## config.mk

```make
export PLATFORM = asap7
export DESIGN_NAME = adder_result_sink
export DESIGN_NICKNAME = d
export VERILOG_FILES = /design/src/rtl/adder_result_sink.sv
export SDC_FILE = /design/constraint.sdc
export NUM_CORES = 1
export LEC_CHECK = 0
export ABC_AREA = 1
export BUFFER_PORTS_ARGS = -buffer_cell BUFx3_ASAP7_75t_R
export CAP_MARGIN = 10
export CORE_ASPECT_RATIO = 1.75
export CORE_MARGIN = 1.5
export CORE_UTILIZATION = 50
export CORNER = TC
export CTS_CLUSTER_SIZE = 25
export DETAILED_ROUTE_END_ITERATION = 10
export GPL_TIMING_DRIVEN = 0
export PLACE_DENSITY = 0.83
export REMOVE_ABC_BUFFERS = 1
export SYNTH_ARGS = -nofsm -noshare
export SYNTH_HDL_FRONTEND = slang
export SYNTH_SLANG_ARGS = --single-unit
```

## constraint.sdc

```tcl
# times in ps, capacitances in fF
create_clock -name CLK -period 360 [get_ports CLK]
set_clock_uncertainty 20 [all_clocks]
set_input_delay 54 -clock CLK [delete_from_list [all_inputs] [get_ports CLK]]
set_output_delay 54 -clock CLK [all_outputs]
set_load 3 [all_outputs]
```

## src/rtl/adder_result_sink.sv

```systemverilog
// Receive side of the adder datapath: buffers W-bit results in a DEPTH-entry FIFO,
// drains them downstream and keeps a per-frame checksum and beat count.
module adder_result_sink #(
  parameter int W     = 16,
  parameter int DEPTH = 8,
  parameter int CW    = 8
) (
  input  logic                       CLK,
  input  logic                       RST_N,
  input  logic                       clr,
  input  logic                       in_valid,
  input  logic [W-1:0]               in_data,
  input  logic                       in_last,
  output logic                       in_ready,
  output logic                       out_valid,
  output logic [W-1:0]               out_data,
  output logic                       out_last,
  input  logic                       out_ready,
  output logic [$clog2(DEPTH):0]     fill,
  output logic [CW-1:0]              frame_cnt,
  output logic [W-1:0]               checksum,
  output logic                       done
);

  localparam int AW = $clog2(DEPTH);
  localparam logic [AW:0] FULL = (AW+1)'(DEPTH);

  logic [W-1:0]     mem_data [DEPTH];
  logic [DEPTH-1:0] mem_last;
  logic [AW-1:0]    wr_ptr;
  logic [AW-1:0]    rd_ptr;
  logic             push;
  logic             pop;

  // Handshakes: a beat transfers on a posedge where valid and ready are both high.
  // out_valid depends only on registered occupancy; in_ready may look at out_ready so
  // a full FIFO still accepts when its head is being drained in the same cycle.
  assign out_valid = (fill != '0);
  assign in_ready  = (fill < FULL) || (out_valid && out_ready);
  assign push      = in_valid && in_ready;
  assign pop       = out_valid && out_ready;
  assign out_data  = out_valid ? mem_data[rd_ptr] : '0;
  assign out_last  = out_valid && mem_last[rd_ptr];

  // Storage needs no reset: every read is qualified by the occupancy count.
  always_ff @(posedge CLK) begin
    if (push && !clr) begin
      mem_data[wr_ptr] <= in_data;
      mem_last[wr_ptr] <= in_last;
    end
  end

  always_ff @(posedge CLK or negedge RST_N) begin
    if (!RST_N) begin
      wr_ptr    <= '0;
      rd_ptr    <= '0;
      fill      <= '0;
      frame_cnt <= '0;
      checksum  <= '0;
      done      <= 1'b0;
    end else if (clr) begin
      wr_ptr    <= '0;
      rd_ptr    <= '0;
      fill      <= '0;
      frame_cnt <= '0;
      checksum  <= '0;
      done      <= 1'b0;
    end else begin
      if (push) wr_ptr <= wr_ptr + 1'b1;
      if (pop)  rd_ptr <= rd_ptr + 1'b1;
      case ({push, pop})
        2'b10:   fill <= fill + 1'b1;
        2'b01:   fill <= fill - 1'b1;
        default: fill <= fill;
      endcase
      if (push) begin
        // A set done flag means the previous beat closed a frame; this one opens a new one.
        if (done) begin
          checksum  <= in_data;
          frame_cnt <= CW'(1);
        end else begin
          checksum <= checksum + in_data;
          if (frame_cnt != '1) frame_cnt <= frame_cnt + 1'b1;
        end
        done <= in_last;
      end
    end
  end

endmodule
```

# After elaboration in Yosys (flattened, before gate mapping)
# Memory sizes are Yosys's and may differ from the RTL's.
# Index checks and enable logic that the tools add are counted.
dict set report word_totals {
  ff_bits 43
  latchBits 0
  ram_bits 128
  romBits 0
  in_bits 22
  out_inout_bits 48
  word_cells 57
  n_memories 1
}
# memory words width rd rd_clocked_by_memory_dff write_ports line
set memory_table {}
lappend memory_table {mem_data 8 16 1 0 1 28} ;# logic [W-1:0] mem_data [DEPTH];
dict set report classes {
  addsub 6
  mul 0
  div 0
  order_cmp 4
  n_eq_ne 3
  n_shift 0
  mux 23
  bitwise 0
  reduce_logical 13
}
# cell count
set ops {}
lappend ops {{16-bit two-way mux} 4}
lappend ops {{8-bit two-way mux} 4}
lappend ops {{16-bit adder} 1}
lappend ops {{3-bit two-way mux} 4}
lappend ops {{8-bit by 1-bit adder with 8-bit output, second input constant} 1}
lappend ops {{8-bit bitwise mux} 1}
lappend ops {{3-bit by 4-bit less-than comparator with 1-bit output, second input constant} 2}
lappend ops {{8-bit != test, second input constant} 1}
lappend ops {{4-bit case mux with 2 select lines} 1}
lappend ops {{3-bit by 1-bit adder with 3-bit output, second input constant} 2}
lappend ops {{1-bit two-way mux} 6}
lappend ops {{3-bit nonzero test} 2}
lappend ops {{1-bit logical AND} 5}
lappend ops {{4-bit by 1-bit adder with 4-bit output, second input constant} 1}
lappend ops {{4-bit less-than comparator, second input constant} 1}
lappend ops {{4-bit two-way mux} 1}
lappend ops {{2-bit nonzero test} 2}
lappend ops {{4-bit nonzero test} 1}
lappend ops {{4-bit by 1-bit subtractor with 4-bit output, second input constant} 1}
lappend ops {{1-bit binary-select mux with 3-bit select} 1}
lappend ops {{1-bit demux with 3-bit select} 1}
lappend ops {{3-bit by 1-bit >= comparator with 1-bit output, second input constant} 1}
lappend ops {{2-bit by 1-bit equality test with 1-bit output, second input constant} 1}
lappend ops {{2-bit equality test, second input constant} 1}
lappend ops {{other kinds (3)} 3}

# Logic depth before layout (Yosys ltp)
# Gate-level depths: netlist of the first run.
dict set report depth {
  ltp_word 7
  mapped_depth 12
  depth_no_buf 12
}

# Least setup slack after synthesis of the first run
# No wires, ideal clock.
dict set report synth_path {
  path_type {register to register}
  from {reg fill[3]}
  to {reg fill[3]}
  setup_time_ps 27.3
  t_arrival_ps 318.7
  required_time_ps 312.7
  path_slack_ps -6.1
  stages_incl_launch_ff 10
  path_buffers 1
  synth_period_minus_slack_ps 366.1
  path_cell_list {DFFASRHQNx1 > AND4x1 > BUFx3 > NOR2x1 > AND2x4 > FAx1 > FAx1 > XOR2x2 > XOR2x2 > OAI22x1}
}
dict set report synth_via {
  elab_chain_len 7
  elab_cells_between_ends 12
  cone_classes {add/sub (2); order compare (1); eq/ne (2); mux (2); reduce/logical (5)}
}
# element line
set synth_lines {}
lappend synth_lines {{from (decl)} 19} ;# output logic [$clog2(DEPTH):0] fill,
lappend synth_lines {{from (signal assigned)} 72} ;# 2'b10: fill <= fill + 1'b1;
lappend synth_lines {{from (signal assigned)} 73} ;# 2'b01: fill <= fill - 1'b1;
lappend synth_lines {{from (signal assigned)} 74} ;# default: fill <= fill;
lappend synth_lines {{branches (longest 7 deep; another with 4-bit less-than comparator)} n/a}
# Several ways; the timed one is not identified.
# A chain may end at the register's enable or synchronous reset.

# Final worst setup path of the first run
dict set report layout_path {
  from {reg rd_ptr[0]}
  to {out out_data[2]}
}
dict set report layout_via {
  elab_chain_len 2
}
# element line
set layout_lines {}
lappend layout_lines {{from (decl)} 31} ;# logic [AW-1:0] rd_ptr;
lappend layout_lines {{from (signal assigned)} 70} ;# if (pop) rd_ptr <= rd_ptr + 1'b1;
lappend layout_lines {{memory read 8 x 16 bit} n/a}
lappend layout_lines {{16-bit two-way mux} 42} ;# assign out_data = out_valid ? mem_data[rd_ptr] : '0;
lappend layout_lines {{to (decl)} 16} ;# output logic [W-1:0] out_data,
# No other way between the ends.

==> results of run 1 <==
[routing by layer]
metal	wire length, um	track usage	share of wire
M2	982	0.190	0.29
M3	1920	0.234	0.57
M4	336	0.0254	0.10
M5	134	0.0339	0.040
M6	0	0	0
M7	1	0.000423	0.00030
[path summary, 6_finish.rpt]
kind / start / to / slack, ps / depth (start not counted)
setup / recovery: rd_ptr[0]$_DFFE_PN0P_ / out_data[2] / -44 / 8
hold / removal: in_last / mem_last[3]$_DFFE_PP_ / 3 / 3
setup reg to reg: fill[3]$_DFFE_PN0P_ / fill[3]$_DFFE_PN0P_ / -13 / 9
hold reg to reg: frame_cnt[7]$_DFFE_PN0P_ / frame_cnt[6]$_DFFE_PN0P_ / 33 / 1
max in group asynchronous: RST_N / checksum[12]$_DFFE_PN0P_ / 260 / 3
min in group asynchronous: RST_N / rd_ptr[0]$_DFFE_PN0P_ / 13 / 3
[worst min-delay path, stage by stage]
cell,delay [ps]
BUFx2,15
BUFx3,24
AO21x1,24
[cell usage in the layout, fill, tap and decap left out, types with 5 or more instances in the layout]
cell / Yosys / routed
AOI21x1: 27 / 27
INVx1: 70 / 66
OA21x2: 158 / 158
AO21x1: 114 / 114
AND3x1: 8 / 7
BUFx3: 11 / 103
BUFx12f: 6 / 6
TIEHIx1: 1 / 35
XOR2x2: 19 / 19
INVx3: 1 / 8
AND2x2: 8 / 8
DFFHQNx1: 136 / 136
BUFx6f: 13 / 12
NAND2x1: 188 / 186
NAND2x2: 0 / 7
OAI21x1: 45 / 45
OR3x1: 25 / 19
BUFx16f: 0 / 17
NAND3x1: 6 / 6
OAI22x1: 6 / 6
BUFx10: 0 / 5
DFFASRHQNx1: 35 / 35
OA211x2: 17 / 17
AOI221x1: 17 / 17
XNOR2x2: 15 / 15
BUFx2: 51 / 24
NOR2x1: 73 / 73
OR3x2: 1 / 7
[cells by family (layout without fill, tap and decap cells)]
kind of cell,Yosys count,after routing,synth area share
adder cells (fa/ha/maj),3,3,0.00436
AO/OA/AOI/OAI,391,391,0.297
flip-flops,171,171,0.377
XOR/XNOR,34,34,0.0388
buffers and inverters,155,260,0.0820
other,1,35,0.000311
AND/OR/NAND/NOR,314,322,0.201
[registers in the layout, summed over array words and instances, names as in the netlist]
signal / count
checksum: 16
done: 1
fill: 4
frame_cnt: 8
mem_data: 128
mem_last: 8
rd_ptr: 3
wr_ptr: 3
[where the power goes]
group	internal [uW]	switching, uW	leakage [uW]
combinational	570	552	0.109
clock	454	242	0.0124
sequential	797	116	0.0351
[cell type report]
cell class | instances | area (um2)
fillers | 1261 | 112
multi-input cells | 750 | 77.3
flip-flops and latches | 171 | 52.9
repair buffers | 153 | 15.8
clock buffers | 25 | 7.54
well taps | 162 | 4.72
inverters | 73 | 3.59
tie cells | 35 | 1.53
clock inverters | 6 | 0.467
repair inverters | 3 | 0.248
[stage by stage]
| stage | cells | cell area (um2) | hold WS [ps] |
|---|---|---|---|
| 2_1_floorplan | 1021 | 134 | 12.8 |
| 3_3_place_gp | 1252 | 144 | 37.7 |
| 3_5_place_dp | 1263 | 147 | 39.1 |
| 4_1_cts | 1366 | 163 | 0.878 |
| 5_1_grt | 1378 | 164 | 1.70 |
| 6_report | 1378 | 164 | 2.55 |
[repair_timing]
item                                    4_1_cts  5_1_grt
hold buffers                                 22        0
hold endpoints to repair                    177        0
pin swaps                                    20       10
setup buffers                                38       10
endpoints found under the setup margin      142       63
gates cloned                                 12        4
resized for setup                            49        5
==> results.md, run 1 <==
* CP top delay family: buffers and inverters
* Die W at 15.7 um
* FMAX at between 2 and 2.5 GHz
* Iter 0 DRT Violations at 223
* Htree depth at 4
* RSZ-0062 raised after global routing: yes
* Setup WS post-layout at -44.5 ps
* Via count at just over 10000
* Final setup violation count at 18
* Final Hold Viols at 0
* Tcrit/Tclk final at 1.12
* Worst path max stage delay at 70 ps
* Least-Margin Pin Slew at around 170 ps
* Area contributors post-synth: DFFHQNx1 28%, NAND2x1 12%, OA21x2 11%
* Asr flop ratio synth at 0.205
* GRT Overall Usage at 0.101
* # diodes at 0
* Max capacitance violation total at 0
* Slew Limit Fails at 0
* Number of iterations in the first detailed-routing pass at 4
* Post-Syn Area at 140 um2
* Vert. Die Dim at 25.2 um
* Final Wtd Congestion at 0.535
* NumNets Final at 1229
* Largest net degree at the start of global routing at 36
* CP cell instances: BUFx6f, INVx11, NAND2x2, BUFx6f, BUFx3, OA211x2, AOI221x1, BUFx3
* Setup tns final at -675 ps
* Layout cell share with drive strength beyond 1 at 0.358
* Ys Warns at 1
* CP Launch Type: flip-flop
* Most used DFF post-synth: DFFHQNx1
* Top-count cell post-synth: NAND2x1
* PwrDens at roughly 17000 nW/um2
* Core ar. at 276 um2
* First-pass GRT wire length at 5020 um
* Crit path buffers/inverters at 5
* IO Count at 70
* I/O Buffers at 69
* Syn Inst Count at about 1100
* Clock root cell: BUFx8
* Mean Syn Cell Area at ~0.13 um2
* Reg clk slew, reported paths at around 15 ps
* Vias per Instance at 7.51
* Leakage at ~0.16 uW
* Vias in the first global route at 9389
* Top-area cell type share of the netlist area at 0.282
* WL final at around 3400 um
* CP required at 286 ps
* #FFs+latches synth at ~170
* DR DRC count at 0
* Area grow syn2layout at 16.8%
* WL/cell at 2.45 um
* Yosys cell types at 35
* Routed Antenna Nets at 0
* Final Util at 0.594
* Starting Density at 0.508
* CTS sink count at 171
* Failing checks: negative setup slack
* # rows at 81
* Shortest period the worst path allows at just over 400 ps
* CP Capture Type: output pin
* Max clock buf depth at 2
* Pre-CTS WS at -332 ps
* Seq/Total Area, Yosys at 0.377
* Post-DP HPWL at 1950 um
* Die ar. at slightly below 400 um2
* Crit path max fanout at 9
* Crit path DAT at 330 ps
* Peak supply drop at 6470 uV
* Slowest CP cell: DFFASRHQNx1
* Num CTS Buffers at 17
* GR Overflow Total at 0
* Tot Pwr at 2730 uW
* Worst skew pair latency at 81 ps
* Hold Path Class: primary input to flip-flop
* Synth area leader: DFFHQNx1
* Status: finished, violations left
* Slew margin rel. at 0.461
* Post-synth top cells: 188 x NAND2x1, 158 x OA21x2, 136 x DFFHQNx1, 114 x AO21x1, 73 x NOR2x1
* Critical path class: flip-flop to output pin
* CTS tree: built
Power figures use the tool's default switching activity.
==> run 2, diff against run 1 <==
--- a/config.mk
+++ b/config.mk
@@ -15,7 +15,8 @@
 export CTS_CLUSTER_SIZE = 25
 export DETAILED_ROUTE_END_ITERATION = 10
 export GPL_TIMING_DRIVEN = 0
-export PLACE_DENSITY = 0.83
+export PLACE_DENSITY_LB_ADDON = 0.2
+export RECOVER_POWER = 100
 export REMOVE_ABC_BUFFERS = 1
 export SYNTH_ARGS = -nofsm -noshare
 export SYNTH_HDL_FRONTEND = slang
==> run 2 against run 1 <==
  * Final area shrank 1.4%
  * First-iteration DRC count decreased by 31%
  * The flow still finishes with violations (negative setup slack)
  * Register-to-register slack worse by 17 ps
  * Count of clock-buffer cells in the layout is 5 higher
  * Critical path depth stayed put
  * Worst hold slack improved by 3.1 ps
  * Die area unchanged
  * Critical endpoint unchanged
  * Total power is 1.5% lower
  * Critical path type unchanged
  * Wire length shrank 8.0%
==> results.md, run 2 (synthesized netlist as in run 1, its figures left out) <==
* Area grow syn2layout at 15.1%
* Slew margin rel. at 0.459
* Largest register FFs at between 100 and 150
* Final setup violation count at 72
* Shortest period the worst path allows at 422 ps
* Post-DP HPWL at around 2000 um
* Crit path DAT at between 300 and 400 ps
* Largest net degree at the start of global routing at 36
* CP Capture Type: output pin
* IO Count at 70
* RSZ-0062 raised after global routing: yes
* Top flop regs: mem_data (128), checksum (16)
* Die W at 15.7 um
* Final Wtd Congestion at 0.533
* Commonest cells after routing, fill and taps aside: 185 x NAND2x1, 158 x OA21x2, 136 x DFFHQNx1, 115 x AO21x1, 73 x NOR2x1
* WL final at 3110 um
* Peak supply drop at 6740 uV
* # rows at between 80 and 90
* Post-Layout Cell Count at 1362
* PwrDens at 16600 nW/um2
* Top reg by flops: mem_data
* Worst skew pair latency at 79 ps
* I/O Buffers at 69
* Layout cell share with drive strength beyond 1 at 0.347
* Fill cells at 1509
* Vert. Die Dim at 25.2 um
* NumNets Final at 1213
* Max capacitance violation total at 0
* Status: finished, violations left
* Vias in the first global route at roughly 9000
* Failing checks: negative setup slack
* Setup WS post-layout at -62.2 ps
* WL/cell at 2.28 um
* Iter 0 DRT Violations at 153
* Via count at 9768
* FMAX at 2.37 GHz
* Max clock buf depth at 2
* Hold Path Class: primary input to flip-flop
* Htree depth at 4
* Finished Cell Area at ~160 um2
* # diodes at 0
* Commonest non-fill, non-tap cell in the layout: NAND2x1
* GR Overflow Total at 0
* Routed Antenna Nets at 0
* Num CTS Buffers at 17
* Post-DP Area at 147 um2
* CP Launch Type: flip-flop
* Crit path max fanout at 8
* Tcrit/Tclk final at 1.17
* First-pass GRT wire length at roughly 4700 um
* Setup tns final at -1509 ps
* Critical path class: flip-flop to output pin
* CTS tree: built
* Starting Density at 0.508
* Post-placement cell count at between 1000 and 1500
* CP required at approximately 290 ps
* Clock root cell: BUFx8
* Slew Limit Fails at 0
* Vias per Instance at ~7.2
* Leakage at 0.150 uW
* Reg clk slew, reported paths at 13 ps
* Number of iterations in the first detailed-routing pass at 2
* Final Hold Viols at 0
* Die ar. at 394 um2
* CTS sink count at 171
* GRT Overall Usage at 0.0943
* Core ar. at 276 um2
* DR DRC count at 0
* Least-Margin Pin Slew at 173 ps
-- run 2: final timing paths --
kind                                          startpoint                  endpoint  slack, ps  depth (start not counted)
worst max register to register       fill[3]$_DFFE_PN0P_  mem_data[3][7]$_DFFE_PP_        -31                         10
min in group asynchronous                          RST_N  frame_cnt[3]$_DFFE_PN0P_         12                          3
worst min-delay path                             in_last          done$_DFFE_PN0P_          6                          3
worst max-delay path               rd_ptr[0]$_DFFE_PN0P_               out_data[2]        -62                          8
max in group asynchronous                          RST_N  checksum[10]$_DFFE_PN0P_        259                          3
worst min register to register  frame_cnt[7]$_DFFE_PN0P_  frame_cnt[6]$_DFFE_PN0P_         39                          1
-- run 2: final cells by class --
cell class,instances,area [um2],share of cell area
repair buffers,140,13.9,0.0857
well taps,162,4.72,0.0292
inverters,73,3.47,0.0215
clock buffers,30,7.92,0.0490
flip-flops and latches,171,52.9,0.327
tie cells,35,1.53,0.00947
multi-input cells,748,77.1,0.477
repair inverters,2,0.146,0.000902
clock inverters,1,0.0437,0.000270
-- run 2: layer usage --
metal  up-vias  GRT usage  routed length [um]  part of all wire
M3         420      0.217                1740              0.56
M1        3764          -                   -                 -
M2        5527      0.188                1090              0.35
M7           -          0                   0                 0
M5           0     0.0237                  74             0.024
M6           0          0                   0                 0
M4          57     0.0240                 210             0.068
-- run 2: repair_timing --
action,CTS,global route
setup buffers,31,5
hold buffers,21,0
endpoints found under the setup margin,142,84
pin swaps,22,10
gates resized for setup,48,2
gates cloned,8,2
endpoints found under the hold margin,177,0
-- run 2: power breakdown --
group / switching [uW] / internal [uW] / total, uW
combinational: 531 / 558 / 1090
sequential: 113 / 798 / 911
clock: 232 / 458 / 690
total: 876 / 1810 / 2690
-- run 2: through the flow --
| stage | power, uW | hold WS (ps) | util | setup WS [ps] |
|---|---|---|---|---|
| after global routing | 2770 | 2.40 | 0.585 | -75.6 |
| final | 2690 | 5.61 | 0.585 | -62.2 |
| after CTS | 2710 | 2.05 | 0.585 | -66.1 |
| after floorplan | 1680 | 12.8 | - | -286 |
| after global placement | 1910 | 37.4 | 0.523 | -547 |
| after detailed placement | 1930 | 39.9 | 0.531 | -338 |
-- run 2: worst max-delay path, cell delays in order (launching register included) --
cell	delay (ps)
DFFASRHQNx1	70
BUFx10	33
INVx11	9
BUFx16f	22
NAND2x2	26
OA21x2	30
OA21x2	23
AOI221x1	18
BUFx3	26
==> run 3, diff against run 2 <==
--- a/config.mk
+++ b/config.mk
@@ -14,7 +14,6 @@
 export CORNER = TC
 export CTS_CLUSTER_SIZE = 25
 export DETAILED_ROUTE_END_ITERATION = 10
-export GPL_TIMING_DRIVEN = 0
 export PLACE_DENSITY_LB_ADDON = 0.2
 export RECOVER_POWER = 100
 export REMOVE_ABC_BUFFERS = 1
==> run 3 against run 2 <==
  * Count of clock-buffer cells in the layout down 2
  * Largest cell class unchanged
  * Register-to-register slack better by 30 ps
  * The flow still finishes with violations (negative setup slack)
  * Wire length down 2.2%
==> results.md, run 3 (synthesized netlist as in run 1, its figures left out) <==
* CP Launch Type: flip-flop
* Htree depth at 4
* FMAX at about 2.5 GHz
* Slowest CP cell: DFFASRHQNx1
* Leakage at 0.149 uW
* Worst skew pair latency at just over 80 ps
* RSZ-0062 raised after global routing: yes
* Peak supply drop at 6270 uV
* Internal power at 1850 uW
* CP required at between 200 and 300 ps
* Hold Path Class: primary input to flip-flop
* Core ar. at 276 um2
* NumNets Final at between 1000 and 1500
* CP top delay family: buffers and inverters
* Largest net degree at the start of global routing at 36
* Setup WS post-layout at -45.6 ps
* # diodes at 0
* Switching Fraction at 0.322
* Commonest cells after routing, fill and taps aside: 186 x NAND2x1, 158 x OA21x2, 136 x DFFHQNx1, 115 x AO21x1, 78 x BUFx3
* FF-to-FF End: mem_data[2][13]$_DFFE_PP_
* Commonest non-fill, non-tap cell in the layout: NAND2x1
* Clk pwr share at 0.284
* Worst path max stage delay at 62 ps
* Status: finished, violations left
* Post-DP Area at 149 um2
* Critical Path End: out_data[4]
* Crit path DAT at 332 ps
* Final Wtd Congestion at 0.540
* Num CTS Buffers at 17
* Shortest period the worst path allows at around 410 ps
* R2R setup slack at -0.4 ps
* Crit path max fanout at 5
* Max capacitance violation total at 0
* Crit path buffers/inverters at 5
* Slew Limit Fails at 0
* Top reg by flops: mem_data
* CTS tree: built
* Vias in the first global route at 8870
* Area grow syn2layout at 14.8%
* Layout cell share with drive strength beyond 1 at 0.334
* CTS sink count at 171
* Die W at 15.7 um
* CP cell instances: BUFx3, INVx4, BUFx6f, BUFx6f, OR3x1, OA211x2, AOI221x1, BUFx3
* Die ar. at 394 um2
* Clock root cell: BUFx8
* Largest register FFs at 128
* Routed M4 length at approximately 240 um
* Post-DP HPWL at 2070 um
* Failing checks: negative setup slack
* Finished Cell Area at about 160 um2
* Starting Density at 0.508
* Vert. Die Dim at ~25 um
* Slew margin rel. at 0.424
* Vias per Instance at 7.10
* Worst Setup SP: rd_ptr[0]$_DFFE_PN0P_
* CP Capture Type: output pin
* Routed length on M3 at 1650 um
* DR DRC count at 0
* Routed Antenna Nets at 0
* I/O Buffers at 69
* # rows at 81
* IO Count at 70
* Final Hold Viols at 0
* Worst path depth at 8
* WL final at 3040 um
* Critical path class: flip-flop to output pin
* Top flop regs: mem_data (128), checksum (16)
* Logic pwr share at 0.383
* NetSw at 879 uW
* Reg clk slew, reported paths at 14 ps
* Number of iterations in the first detailed-routing pass at 3
* Pre-CTS WS at 20.5 ps
* First-pass GRT wire length at 4690 um
* PwrDens at 16900 nW/um2
* Final setup violation count at 18
* GR Overflow Total at 0
* Iter 0 DRT Violations at 139
* Via count at 9637
* Reg2Reg Depth at 10
* Max clock buf depth at 2
* WL/cell at 2.24 um
* GRT Overall Usage at 0.0934
* M2 Wirelength at around 1100 um
* Top Metal Used: M5
* R2r startpoint: fill[3]$_DFFE_PN0P_
* Tcrit/Tclk final at 1.13
* Sequential Power Share at 0.333
* Least-Margin Pin Slew at 184 ps
-- run 3: worst min-delay path by stage --
stage / start / to / slack (ps) / cells past startpoint
global route: in_data[3] / mem_data[0][3]$_DFFE_PP_ / 2 / 3
detailed placement: frame_cnt[7]$_DFFE_PN0P_ / frame_cnt[6]$_DFFE_PN0P_ / 38 / 1
floorplan: RST_N / checksum[0]$_DFFE_PN0P_ / 13 / 0
CTS: in_last / mem_last[0]$_DFFE_PP_ / 3 / 3
finish: in_data[1] / mem_data[3][1]$_DFFE_PP_ / 4 / 3
global placement: frame_cnt[7]$_DFFE_PN0P_ / frame_cnt[6]$_DFFE_PN0P_ / 37 / 1
-- run 3: worst reg2reg max path, delay by kind of cell, from the launching register on --
kind	cells	stage delay (ps)
AND/OR/NAND/NOR	4	121
buffers and inverters	4	82
flip-flops	1	61
AO/OA/AOI/OAI	2	60
-- run 3: cell type report --
| class | instances | area, um2 |
|---|---|---|
| multi-input combinational | 742 | 76.0 |
| clock buffer | 28 | 8.63 |
| timing repair buffer | 142 | 13.5 |
| tie | 35 | 1.53 |
| fill | 1447 | 115 |
| tap | 162 | 4.72 |
| inverter | 73 | 3.25 |
| sequential | 171 | 52.9 |
| clock inverter | 4 | 0.642 |
-- run 3: power groups by stage --
stage	logic (uW)	clock network [uW]	registers [uW]
3_3_place_gp	1010	0	923
3_5_place_dp	1010	0	923
6_report	1050	774	909
2_1_floorplan	755	0	928
4_1_cts	1050	780	909
5_1_grt	1100	797	917
-- run 3: repair_timing --
action,CTS,global route
hold buffers,19,0
setup buffers,10,1
pin swaps,1,4
gates resized for setup,13,13
endpoints found under the hold margin,153,0
gates cloned,4,1
endpoints found under the setup margin,18,18
-- run 3: stage by stage --
stage / total power (uW) / util / instances / TNS, ps / hold slack [ps]
2_1_floorplan: 1680 / - / 1021 / -9584 / 12.8
3_3_place_gp: 1940 / 0.538 / 1291 / 0 / 37.0
3_5_place_dp: 1940 / 0.538 / 1291 / 0 / 37.8
4_1_cts: 2740 / 0.583 / 1355 / -667 / 2.90
5_1_grt: 2810 / 0.583 / 1357 / -960 / 2.09
6_report: 2730 / 0.583 / 1357 / -624 / 4.29
-- run 3: per-layer routing --
layer / track usage / vias to the layer above
M1: - / 3745
M7: 0 / -
M6: 0 / 0
M4: 0.0229 / 60
M5: 0.0238 / 0
M2: 0.197 / 5411
M3: 0.207 / 421
